[config.mk]
export PLATFORM = asap7
export DESIGN_NAME = valu_sub_seq
export DESIGN_NICKNAME = d
export VERILOG_FILES = /design/src/rtl/valu_pkg.sv /design/src/rtl/valu_csel_slice.sv /design/src/rtl/valu_sub_seq.sv
export SDC_FILE = /design/constraint.sdc
export NUM_CORES = 1
export LEC_CHECK = 0
export CORE_UTILIZATION = 65
export CORNER = BC
export DETAILED_ROUTE_END_ITERATION = 6
export DONT_BUFFER_PORTS = 1
export PLACE_DENSITY = 0.84
export RECOVER_POWER = 50
export SYNTH_ARGS = -nofsm -noshare
export SYNTH_HDL_FRONTEND = slang
export SYNTH_SLANG_ARGS = --single-unit
[constraint.sdc]
# times in ps, capacitances in fF
create_clock -name clk -period 618 [get_ports clk]
set_input_delay 61.8 -clock clk [delete_from_list [all_inputs] [get_ports clk]]
set_output_delay 61.8 -clock clk [all_outputs]
set_load 5 [all_outputs]
[src/rtl/valu_pkg.sv]
// Shared definitions for the vector ALU sequential subtractor: FSM encoding
// and default datapath geometry.
package valu_pkg;

    localparam int VALU_WIDTH = 32;
    localparam int VALU_CHUNK = 8;

    typedef enum logic [1:0] {
        IDLE = 2'd0,
        BUSY = 2'd1,
        DONE = 2'd2
    } valu_state_e;

endpackage

[src/rtl/valu_csel_slice.sv]
// Carry-select adder slice: both carry-in outcomes are precomputed and the
// incoming carry only drives the final mux.
module valu_csel_slice #(
    parameter int CHUNK = 8
) (
    input  logic [CHUNK-1:0] a,
    input  logic [CHUNK-1:0] b,
    input  logic             cin,
    output logic [CHUNK-1:0] s,
    output logic             cout
);

    logic [CHUNK:0] sum0;
    logic [CHUNK:0] sum1;
    logic [CHUNK:0] sum_sel;

    assign sum0    = {1'b0, a} + {1'b0, b};
    assign sum1    = {1'b0, a} + {1'b0, b} + {{CHUNK{1'b0}}, 1'b1};
    assign sum_sel = cin ? sum1 : sum0;
    assign s       = sum_sel[CHUNK-1:0];
    assign cout    = sum_sel[CHUNK];

endmodule

[src/rtl/valu_sub_seq.sv]
// Multi-cycle subtractor: Diff = A + ~B + 1, one CHUNK-bit slice per cycle,
// LSB first, with borrow/overflow/zero flags and valid/ready on both sides.
module valu_sub_seq
    import valu_pkg::*;
#(
    parameter int WIDTH  = VALU_WIDTH,
    parameter int CHUNK  = VALU_CHUNK,
    parameter int NCHUNK = WIDTH / CHUNK
) (
    input  logic             clk,
    input  logic             rst_n,
    input  logic             in_valid,
    output logic             in_ready,
    input  logic [WIDTH-1:0] A,
    input  logic [WIDTH-1:0] B,
    output logic             out_valid,
    input  logic             out_ready,
    output logic [WIDTH-1:0] Diff,
    output logic             Bout,
    output logic             Ovf,
    output logic             Zero
);

    localparam int CW  = (NCHUNK > 1) ? $clog2(NCHUNK) : 1;
    localparam int MSB = WIDTH - 1;

    valu_state_e      state_reg, state_next;
    logic [CW-1:0]    cnt_reg;
    logic [WIDTH-1:0] a_reg;
    logic [WIDTH-1:0] b_reg;      // holds ~B
    logic             carry_reg;
    logic [WIDTH-1:0] diff_reg;
    logic             bout_reg;
    logic             ovf_reg;
    logic             zero_reg;

    logic [CHUNK-1:0] a_sl [NCHUNK];
    logic [CHUNK-1:0] b_sl [NCHUNK];
    logic [CHUNK-1:0] slice_s;
    logic             slice_cout;
    logic [WIDTH-1:0] diff_merged;
    logic             last_slice;

    // Slice views of the operands and the result with the current slice
    // spliced in, so the final flags see the complete difference.
    generate
        for (genvar gi = 0; gi < NCHUNK; gi++) begin : g_slice
            assign a_sl[gi] = a_reg[gi*CHUNK +: CHUNK];
            assign b_sl[gi] = b_reg[gi*CHUNK +: CHUNK];
            assign diff_merged[gi*CHUNK +: CHUNK] =
                (cnt_reg == CW'(gi)) ? slice_s : diff_reg[gi*CHUNK +: CHUNK];
        end
    endgenerate

    valu_csel_slice #(.CHUNK(CHUNK)) u_slice (
        .a    (a_sl[cnt_reg]),
        .b    (b_sl[cnt_reg]),
        .cin  (carry_reg),
        .s    (slice_s),
        .cout (slice_cout)
    );

    assign last_slice = (cnt_reg == CW'(NCHUNK - 1));

    always_comb begin
        state_next = state_reg;
        in_ready   = 1'b0;
        out_valid  = 1'b0;
        case (state_reg)
            IDLE: begin
                in_ready = 1'b1;
                if (in_valid) state_next = BUSY;
            end
            BUSY: begin
                if (last_slice) state_next = DONE;
            end
            DONE: begin
                out_valid = 1'b1;
                if (out_ready) state_next = IDLE;
            end
            default: state_next = IDLE;
        endcase
    end

    always_ff @(posedge clk or negedge rst_n) begin
        if (!rst_n) begin
            state_reg <= IDLE;
        end else begin
            state_reg <= state_next;
        end
    end

    always_ff @(posedge clk or negedge rst_n) begin
        if (!rst_n) begin
            cnt_reg   <= '0;
            a_reg     <= '0;
            b_reg     <= '0;
            carry_reg <= 1'b0;
            diff_reg  <= '0;
            bout_reg  <= 1'b0;
            ovf_reg   <= 1'b0;
            zero_reg  <= 1'b0;
        end else begin
            case (state_reg)
                IDLE: begin
                    if (in_valid) begin
                        a_reg     <= A;
                        b_reg     <= ~B;
                        carry_reg <= 1'b1;
                        cnt_reg   <= '0;
                        diff_reg  <= '0;
                    end
                end
                BUSY: begin
                    diff_reg  <= diff_merged;
                    carry_reg <= slice_cout;
                    if (last_slice) begin
                        bout_reg <= ~slice_cout;
                        // b_reg is ~B, so equal MSBs here mean A and B differ in sign
                        ovf_reg  <= (a_reg[MSB] == b_reg[MSB]) &&
                                    (diff_merged[MSB] != a_reg[MSB]);
                        zero_reg <= (diff_merged == '0);
                    end else begin
                        cnt_reg <= cnt_reg + CW'(1);
                    end
                end
                default: ;
            endcase
        end
    end

    assign Diff = diff_reg;
    assign Bout = bout_reg;
    assign Ovf  = ovf_reg;
    assign Zero = zero_reg;

endmodule
==> reports/results.md, run 1 <==
| Stage | Result | Reported |
| --- | --- | --- |
| final layout | Number of antenna cells inserted | 0 |
| yosys | Number of library cell types mapped by synthesis | 44 |
| floorplanning | Overall die height | 13.9 µm |
| route | Via total after detailed routing | 5951 |
| yosys | Average cell area after synthesis | 0.151 µm² |
| floorplanning | Die width | 13.9 µm |
| min path | Number of instances on the worst hold path | 1 |
| yosys | Synthesized-area fraction occupied by and/or/nand/nor cells | 17.4% |
| worst setup path | Worst Path Max Fanout | 60 |
| final layout | Final core area utilization | 71.2% |
| yosys | Complex-gate fraction of the synthesized area | 30.5% |
| worst setup path | Worst flop-to-flop path startpoint | cnt_reg[0] |
| yosys | Number of flip-flops and latches in the synthesized netlist | 104 |
| clock network | Inserted Clock Buffers | 9 |
| worst setup path | Number of cell instances on the worst register-to-register path | 15 |
| timing | Count of endpoints failing hold in the final timing report | 0 |
| floorplanning | Starting utilization of the core area | 66.8% |
| route | Sum of routed wire length over all layers | 1730 µm |
| timing | Top achievable clock speed | 2.21 GHz |
| yosys | Count of yosys warnings during synthesis | 1 |
| clock network | Number of sinks on the clock net | 104 |
| final layout | Layout overhead on the synthesized area | 6.57% |
| worst setup path | Arr. time, crit path | 490 ps |
| yosys | Synth area leaders | DFFASRHQNx1 (43%), AND2x2 (6.0%), AO21x1 (5.2%) |
| clock network | Post-CTS setup buffer count | 0 |
| final layout | Fraction of final layout cells sized beyond drive strength 1 | 27.5% |
| yosys | Adder and majority gate portion of the synthesized area | 0.791% |
| global route | Global-route wire length before repair | 2740 µm |
| yosys | Leading register cell type out of synthesis | DFFASRHQNx1 |
| global route | M3 routing resource usage after global routing | 23.0% |
| route | Wirelength per Cell | 2.21 µm |
| final layout | Commonest cells after routing, fill and taps aside | DFFASRHQNx1 (104), TIEHIx1 (104), AND2x2 (63) |
| worst setup path | Terminus of the critical flop-to-flop path | Zero |
| timing | Worst setup skew after layout | 3.24 ps |
| global route | Most congested layer reported by global routing | M2 |
| global route | M2 routing resource usage after global routing | 23.3% |
| yosys | Main combinational cell family by area after synthesis | compound AO/OA/AOI/OAI gates |
| route | Detailed-router iteration count before antenna repair | 4 |
| clock network | Clk pin slew, worst setup/hold paths | 21 ps |
| worst setup path | Worst Setup End Kind | register |
| yosys | Post-synthesis cell area | 92.1 µm² |
| floorplanning | Area enclosed by the die boundary | 193 µm² |
| global route | Global-route usage over all layers | 11.1% |
| global route | Via count of the first global-routing pass | 5619 |
| status | Run status | complete, no violations |
| clock network | Root buffer cell | BUFx4 |
| worst setup path | Start-to-end type of the worst setup path | reg -> reg |
| clock network | Level count of the clock H-tree | 3 |
| timing | Clock period minus final worst setup slack | 453 ps |
| yosys | Cell type with the highest aggregate area in the netlist | DFFASRHQNx1 |
| worst setup path | Data required time of the worst path | 655 ps |
| place | Worst setup timing slack at the placement stage | 179 ps |
| final layout | Filler cells | 741 |
| global route | Sum of overflow across all layers after global routing | 0 |
| timing | Final Setup Violations | 0 |
| place | Routability Congestion | 0.569 |
| worst setup path | Worst-case register-to-register setup slack | 165 ps |
| clock network | TritonCTS clock tree | built |
| clock network | Buffers from clock root to sink, at most | 2 |
| min path | Class of the tightest hold or removal check | in -> reg |
| timing | Post-route setup TNS | 0 ps |
| timing | Final count of pins violating max slew | 0 |
| floorplanning | Placement row count | 43 |
| run | Max-capacitance violation count | 0 |
| timing | Fin worst setup slack | 165 ps |
| yosys | Gate count of the mapped netlist | 611 |
| place | Number of input and output port buffers inserted | 0 |
| worst setup path | Startpoint type of the worst setup path | register |
| floorplanning | Core area | 138 µm² |
| global route | M4 Track Usage GR | 3.39% |
| min path | Hold path startpoint | B[27] |
| yosys | Share of flip-flops with an asynchronous set or reset | 100% |
| timing | Setup repair after global routing missed its margin | false |
| yosys | Yosys top cell area share | 42.8% |
| timing | Max-slew headroom | 16.9% |
| yosys | Xor/xnor cell area share of the yosys netlist | 2.10% |
| yosys | Sequential element share of the synthesized area | 42.8% |
| clock network | Clock latency at the later pin of the worst-skew pair | 50 ps |
| timing | Share of the cycle needed by the critical path after routing | 73.3% |
| route | Number of remaining DRC errors | 0 |
| route | Number of routed nets with antenna violations | 0 |
| timing | Pin slew with the least headroom to its limit | 266 ps |
| route | Iteration-0 DRC count of the detailed router | 177 |
| place | Post-detail-place hpwl | 1310 µm |
| final layout | Layout net count | 762 |
| floorplanning | Count of pins on the block boundary | 105 |
| route | Routed vias/inst | 7.60 |
| global route | Pin count of the biggest net entering global routing | 77 |
| min path | Min-Delay Endpoint | b_reg[27] |
[logic make-up after synthesis]
family	count (synthesis)
AOI/OAI and AO/OA	216
xor gates and xnor gates	12
adders and majority gates	5
buffers and inverters	95
DFF	104
other	1
and+or+nand+nor	178
[routing by layer]
metal / wire (µm) / up-vias
M7: 0 / -
M6: 0 / 0
M5: 86 / 0
M4: 190 / 77
M3: 890 / 410
M2: 560 / 3287
M1: - / 2177
[worst max-delay path, cell delays in order (launching register included)]
cell         delay, ps
DFFASRHQNx1         52
BUFx3               56
AND2x2              31
AO211x2             23
NAND2x1             12
FAx1                32
INVx1               15
OR3x1               22
AND4x1              19
OA21x2              20
OA211x2             24
OA211x2             32
XNOR2x1             16
AO21x1              21
AND5x1              30
AO22x2              17
[stage by stage]
step                      hold WS, ps  cell area (µm²)  cells
after floorplan                  36.8             96.7    714
after global placement           38.9             96.1    765
after detailed placement         39.1             96.1    765
after CTS                        1.41             98.1    782
after global routing            0.162             98.2    783
final                            3.62             98.2    783
[cell type report]
class	count	area [µm²]	area share, %
clock buffer	14	1.79	1.83
clock inverter	1	0.102	0.104
inverter	57	2.54	2.58
multi-input combinational	411	46.8	47.7
sequential	104	39.4	40.1
tap	86	2.51	2.55
tie	104	4.55	4.63
timing repair buffer	6	0.481	0.490
[cell usage after synthesis, types with 4 or more instances]
cell	count
AND2x2	63
AND3x1	11
AO211x2	20
AO21x1	55
AOI211x1	14
AOI21x1	26
AOI22x1	4
BUFx2	30
BUFx6f	4
DFFASRHQNx1	104
INVx1	56
MAJx2	4
NAND2x1	36
NOR2x1	35
OA211x2	23
OA21x2	21
OAI21x1	7
OAI22x1	31
OR2x2	15
OR3x1	5
XNOR2x2	10
[what timing repair did]
item,in CTS,in global routing
endpoints found under the hold margin,76,1
resized for setup,0,0
hold buffers,2,1
[worst max-delay path by stage]
| stage | slack, ps | endpoint | from |
|---|---|---|---|
| detailed placement | 179 | Zero | cnt_reg[0] |
| global route | 151 | Zero | cnt_reg[0] |
| finish | 165 | Zero | cnt_reg[0] |
| CTS | 174 | Zero | cnt_reg[0] |
| floorplan | 239 | Zero | cnt_reg[0] |
| global placement | 185 | Zero | cnt_reg[0] |
Power of run 1 is not shown: default switching activity piles up to over one toggle a cycle in this logic, so the estimate is an artifact.
==> run 2, diff against run 1 <==
--- a/config.mk
+++ b/config.mk
@@ -5,11 +5,11 @@
 export SDC_FILE = /design/constraint.sdc
 export NUM_CORES = 1
 export LEC_CHECK = 0
-export CORE_UTILIZATION = 65
+export CORE_UTILIZATION = 64
 export CORNER = BC
 export DETAILED_ROUTE_END_ITERATION = 6
 export DONT_BUFFER_PORTS = 1
-export PLACE_DENSITY = 0.84
+export PLACE_DENSITY = 0.82
 export RECOVER_POWER = 50
 export SYNTH_ARGS = -nofsm -noshare
 export SYNTH_HDL_FRONTEND = slang
==> constraint.sdc (replaced) <==
# times in ps, capacitances in fF
create_clock -name clk -period 430 [get_ports clk]
set_input_delay 43 -clock clk [delete_from_list [all_inputs] [get_ports clk]]
set_output_delay 43 -clock clk [all_outputs]
set_load 5 [all_outputs]
==> run 2 against run 1 <==
Effect of this change: the flow now finishes with violations (max-capacitance violations, max-slew violations); hold slack lost 0.42 ps; first-iteration DRC count increased by 31%; die area up 1.3%; highest routed layer unchanged.
==> reports/results.md, run 2 (synthesis results as in run 1) <==
| Stage | Result | Reported |
| --- | --- | --- |
| status | Run status | finished, violations left |
| status | Violations in the final reports | max-capacitance violations, max-slew violations |
| floorplanning | Starting utilization of the core area | 65.0% |
| floorplanning | Core area | 142 µm² |
| route | Detailed-router iteration count before antenna repair | 4 |
| final layout | Layout net count | 835 |
| timing | Final Setup Violations | 0 |
| route | DRT M2 WL | 586 µm |
| place | Post-detailed-placement cell area | 96.8 µm² |
| worst setup path | Data required time of the worst path | 467 ps |
| timing | Post-route setup TNS | 0 ps |
| global route | Via count of the first global-routing pass | 5999 |
| timing | Clock period minus final worst setup slack | 415 ps |
| timing | Top achievable clock speed | 2.41 GHz |
| worst setup path | Worst Path Max Fanout | 37 |
| min path | Class of the tightest hold or removal check | in -> reg |
| route | Routed length on M3 | 962 µm |
| route | Iteration-0 DRC count of the detailed router | 231 |
| place | Post-detail-place hpwl | 1320 µm |
| timing | Worst setup skew after layout | 3.33 ps |
| place | Number of input and output port buffers inserted | 0 |
| final layout | Fraction of final layout cells sized beyond drive strength 1 | 34.4% |
| final layout | Final Cell Area | 104 µm² |
| min path | Hold path startpoint | A[25] |
| worst setup path | Worst flop-to-flop path startpoint | cnt_reg[0] |
| clock network | Root buffer cell | BUFx4 |
| clock network | Buffers from clock root to sink, at most | 2 |
| timing | Hold slack | 3.20 ps |
| global route | Pin count of the biggest net entering global routing | 105 |
| worst setup path | Start-to-end type of the worst setup path | reg -> reg |
| worst setup path | Arr. time, crit path | 452 ps |
| floorplanning | Placement row count | 44 |
| final layout | Number of antenna cells inserted | 0 |
| global route | Global-route wire length before repair | 2900 µm |
| clock network | Clk pin slew, worst setup/hold paths | 21 ps |
| run | Max-capacitance violation count | 1 |
| clock network | Inserted Clock Buffers | 9 |
| route | Number of remaining DRC errors | 0 |
| route | Via total after detailed routing | 6163 |
| place | Routability Congestion | 0.570 |
| worst setup path | First element of the critical path | cnt_reg[0] |
| timing | Count of endpoints failing hold in the final timing report | 0 |
| route | Wirelength per Cell | 2.09 µm |
| final layout | Commonest cells after routing, fill and taps aside | DFFASRHQNx1 (104), TIEHIx1 (104), BUFx2 (73) |
| timing | Max-slew headroom | -48.3% |
| route | Wire length on M4 | 169 µm |
| route | Number of routed nets with antenna violations | 0 |
| route | Sum of routed wire length over all layers | 1800 µm |
| floorplanning | Overall die height | 14.0 µm |
| final layout | Layout overhead on the synthesized area | 12.7% |
| route | Routed vias/inst | 7.17 |
| floorplanning | Count of pins on the block boundary | 105 |
| clock network | Clock latency at the later pin of the worst-skew pair | 50 ps |
| clock network | Number of sinks on the clock net | 104 |
| timing | Setup repair after global routing missed its margin | false |
| global route | Sum of overflow across all layers after global routing | 0 |
| final layout | Final core area utilization | 73.2% |
| floorplanning | Area enclosed by the die boundary | 196 µm² |
| timing | Share of the cycle needed by the critical path after routing | 96.5% |
| floorplanning | Die width | 14.0 µm |
| timing | Pin slew with the least headroom to its limit | 475 ps |
| worst setup path | Worst Setup End Kind | register |
| worst setup path | Startpoint type of the worst setup path | register |
| global route | Global-route usage over all layers | 11.5% |
| clock network | TritonCTS clock tree | built |
| timing | Final count of pins violating max slew | 105 |
| clock network | Level count of the clock H-tree | 3 |
-- run 2: final timing paths --
path	endpoint	slack, ps	cells after the start
max in group asynchronous	Diff[31]	257	2
max	Zero	15	15
max reg2reg	Zero	15	15
min in group asynchronous	Bout	32	2
min reg2reg	Diff[24]	40	1
min	a_reg[25]	3	2
-- run 2: through the flow --
stage	worst slack [ps]	cells
finish	14.9	859
global route	0.270	859
CTS	11.3	857
detailed placement	15.8	773
global placement	24.1	773
floorplan	50.9	714
-- run 2: layer usage --
layer	track usage [%]	part of all wire, %
M2	24.4	33
M6	0	0
M5	4.31	4.4
M3	24.7	54
M4	2.89	9.4
M7	0	0
-- run 2: critical path, cell delays in order (launching register included) --
cell and delay [ps]:
DFFASRHQNx1 56, BUFx6f 25, AND2x2 26, AO211x2 21, NAND2x1 15, FAx1 26, INVx1 15, OR3x1 13
AND4x1 30, NOR3x1 17, OA211x2 28, OA211x2 32, XNOR2x1 17, AO21x1 21, AND5x1 30, AO22x2 17
-- run 2: cell type report --
cell class / instances / area, µm²
multi-input combinational: 411 / 46.8
sequential: 104 / 39.4
fill: 694 / 38.0
timing repair buffer: 79 / 6.07
tie: 104 / 4.55
tap: 88 / 2.57
inverter: 57 / 2.54
clock buffer: 15 / 1.72
clock inverter: 1 / 0.102
-- run 2: what timing repair did --
item,4_1_cts,5_1_grt
hold buffers,68,1
setup buffers,0,1
endpoints found under the setup margin,0,1
hold endpoints to repair,166,2
Power of run 2 is left out for the same reason.
==> run 3, diff against run 2 <==
--- a/config.mk
+++ b/config.mk
@@ -9,6 +9,7 @@
 export CORNER = BC
 export DETAILED_ROUTE_END_ITERATION = 6
 export DONT_BUFFER_PORTS = 1
+export HOLD_SLACK_MARGIN = 15.0
 export PLACE_DENSITY = 0.82
 export RECOVER_POWER = 50
 export SYNTH_ARGS = -nofsm -noshare
==> run 3 against run 2 <==
Effect of this change: the run still ends with max-capacitance violations, max-slew violations unresolved; first-iteration DRC count decreased by 6.1%; non-clock buffer count increased by 100; register-to-register slack got worse by 4 ps; final area increased by 7.0%.
==> reports/results.md, run 3 (synthesis results as in run 1) <==
| Stage | Result | Reported |
| --- | --- | --- |
| status | Run status | finished, violations left |
| status | Violations in the final reports | max-capacitance violations, max-slew violations |
| clock network | Number of sinks on the clock net | 104 |
| place | Routability Congestion | 0.570 |
| worst setup path | Startpoint type of the worst setup path | register |
| clock network | Buffers from clock root to sink, at most | 2 |
| clock network | Root buffer cell | BUFx4 |
| route | Wire length on M4 | 188 µm |
| floorplanning | Die width | 14.0 µm |
| final layout | Area of the multi-input gates | 46.8 µm² |
| clock network | Clk pin slew, worst setup/hold paths | 22 ps |
| place | Placed insts | 773 |
| final layout | Filler cells | 609 |
| place | Post-detail-place hpwl | 1320 µm |
| final layout | Layout net count | 935 |
| power | Share of power burned in registers | 23.1% |
| floorplanning | Starting utilization of the core area | 65.0% |
| route | Iteration-0 DRC count of the detailed router | 217 |
| route | Routed vias/inst | 6.97 |
| final layout | Leading cell type in the layout, fill and taps excluded | BUFx2 |
| floorplanning | Count of pins on the block boundary | 105 |
| timing | Post-route setup TNS | 0 ps |
| power | Switching Power | 0.00141 W |
| final layout | Layout overhead on the synthesized area | 20.5% |
| global route | Global-route usage over all layers | 12.4% |
| clock network | Level count of the clock H-tree | 3 |
| floorplanning | Core area | 142 µm² |
| route | Routed length on M3 | 1070 µm |
| power | Relative contribution of the clock network to total power | 6.9% |
| timing | Final count of pins violating max slew | 105 |
| timing | Max-slew headroom | -41.9% |
| worst setup path | Most used cell along the critical path | OA211x2 |
| min path | Number of instances on the worst hold path | 4 |
| clock network | Inserted Clock Buffers | 9 |
| power | Tot Pwr | 0.00310 W |
| global route | Sum of overflow across all layers after global routing | 0 |
| timing | Top achievable clock speed | 2.39 GHz |
| timing | Count of endpoints failing hold in the final timing report | 0 |
| route | DRT M2 WL | 618 µm |
| power | Internal Dissipation | 0.00169 W |
| final layout | Commonest cells after routing, fill and taps aside | BUFx2 (173), DFFASRHQNx1 (104), TIEHIx1 (104) |
| timing | Hold slack | 18.0 ps |
| timing | Worst setup skew after layout | 3.95 ps |
| worst setup path | Crit path cell chain | BUFx6f > AND2x2 > AO211x2 > AOI22x1 > FAx1 > INVx1 > OR3x1 > AND4x1 > NOR3x1 > OA211x2 > OA211x2 > XNOR2x1 > AO21x1 > AND5x1 > AO22x2 |
| worst setup path | Worst Setup End Kind | register |
| route | Detailed-router iteration count before antenna repair | 4 |
| route | Wirelength per Cell | 2.04 µm |
| place | Number of input and output port buffers inserted | 0 |
| global route | Via count of the first global-routing pass | 6447 |
| route | Number of remaining DRC errors | 0 |
| final layout | Number of antenna cells inserted | 0 |
| power | Power per Cell Area | 27900 nW/µm² |
| worst setup path | Number of cell instances on the worst register-to-register path | 15 |
| timing | Pin slew with the least headroom to its limit | 454 ps |
| final layout | Area used by sequential logic in the layout | 39.4 µm² |
| global route | Global-route wire length before repair | 3130 µm |
| route | Via total after detailed routing | 6688 |
| clock network | Clock latency at the later pin of the worst-skew pair | 50 ps |
| power | Combinational power share | 70.0% |
| worst setup path | Start-to-end type of the worst setup path | reg -> reg |
| power | Peak VDD IR | 8.63 mV |
| worst setup path | Critical Path Slowest Stage Cell | DFFASRHQNx1 |
| worst setup path | Arr. time, crit path | 455 ps |
| worst setup path | Data required time of the worst path | 466 ps |
| power | Leak pwr | 52.6 nW |
| worst setup path | Worst Path Max Fanout | 37 |
| worst setup path | Delay of the slowest cell on the worst path | 56 ps |
| power | Switching power as a share of total power | 45.4% |
| route | Sum of routed wire length over all layers | 1960 µm |
| run | Max-capacitance violation count | 1 |
| min path | Class of the tightest hold or removal check | in -> reg |
| timing | Share of the cycle needed by the critical path after routing | 97.4% |
| timing | Clock period minus final worst setup slack | 419 ps |
| global route | Pin count of the biggest net entering global routing | 105 |
| route | Number of routed nets with antenna violations | 0 |
| floorplanning | Placement row count | 44 |
| floorplanning | Overall die height | 14.0 µm |
| final layout | Fraction of final layout cells sized beyond drive strength 1 | 41.9% |
| floorplanning | Area enclosed by the die boundary | 196 µm² |
| clock network | TritonCTS clock tree | built |
| timing | Setup repair after global routing missed its margin | false |
| final layout | Cell Count, Final, Fillers Out | 959 |
| timing | Final Setup Violations | 0 |
run 3: cell count changes in the layout (fill, tap and decap cells not counted):
cell,before,now
AND2x4,2,1
BUFx2,73,173
AND2x2,62,63
run 3: power groups by stage:
stage	combinational (W)	clock, W	sequential, W
after floorplan	0.00192	0	0.000690
after global placement	0.00198	0	0.000723
after detailed placement	0.00201	0	0.000725
after CTS	0.00214	0.000214	0.000714
after global routing	0.00225	0.000224	0.000725
final	0.00217	0.000213	0.000718
run 3: cell type report:
| cell class | count | area share (%) |
|---|---|---|
| Timing Repair Buffer | 179 | 12.0 |
| Multi-Input combinational cell | 411 | 42.1 |
| Tie cell | 104 | 4.10 |
| Clock inverter | 1 | 0.0919 |
| Clock buffer | 15 | 1.55 |
| Sequential cell | 104 | 35.5 |
| Inverter | 57 | 2.28 |
| Tap cell | 88 | 2.31 |
run 3: critical path: cells and delay by family (launching register included):
kind,cells,cell delay [ps]
and+or+nand+nor,5,119
AOI/OAI and AO/OA,6,131
DFF,1,56
adders and majority gates,1,25
xor gates and xnor gates,1,17
buffers and inverters,2,41
run 3: repair_timing:
| item | 4_1_cts | 5_1_grt |
|---|---|---|
| hold buffers | 159 | 10 |
| setup buffers | 0 | 1 |
| hold endpoints to repair | 173 | 12 |
| endpoints found under the setup margin | 0 | 1 |
run 3: metrics by stage:
step	util, %	setup slack, ps	area, µm²
after floorplan	-	50.9	96.7
after global placement	68.3	24.1	96.8
after detailed placement	68.3	15.8	96.8
after CTS	77.8	11.3	110
after global routing	78.3	1.26	111
final	78.3	11.3	111
run 3: final timing paths:
check | to | slack [ps] | startpoint
max | Zero | 11 | cnt_reg[0]
min | b_reg[28] | 18 | B[28]
max reg2reg | Zero | 11 | cnt_reg[0]
min reg2reg | Diff[24] | 39 | Diff[24]
max in group asynchronous | a_reg[10] | 247 | rst_n
min in group asynchronous | Bout | 50 | rst_n
run 3: metal layers:
metal	share of wire (%)	up-vias	global-route usage, %
M1	-	2522	-
M2	32	3631	25.8
M3	55	455	27.4
M4	9.6	80	3.01
M5	4.1	0	4.39
M6	0	0	0
M7	0	-	0
Power figures use the tool's default switching activity.
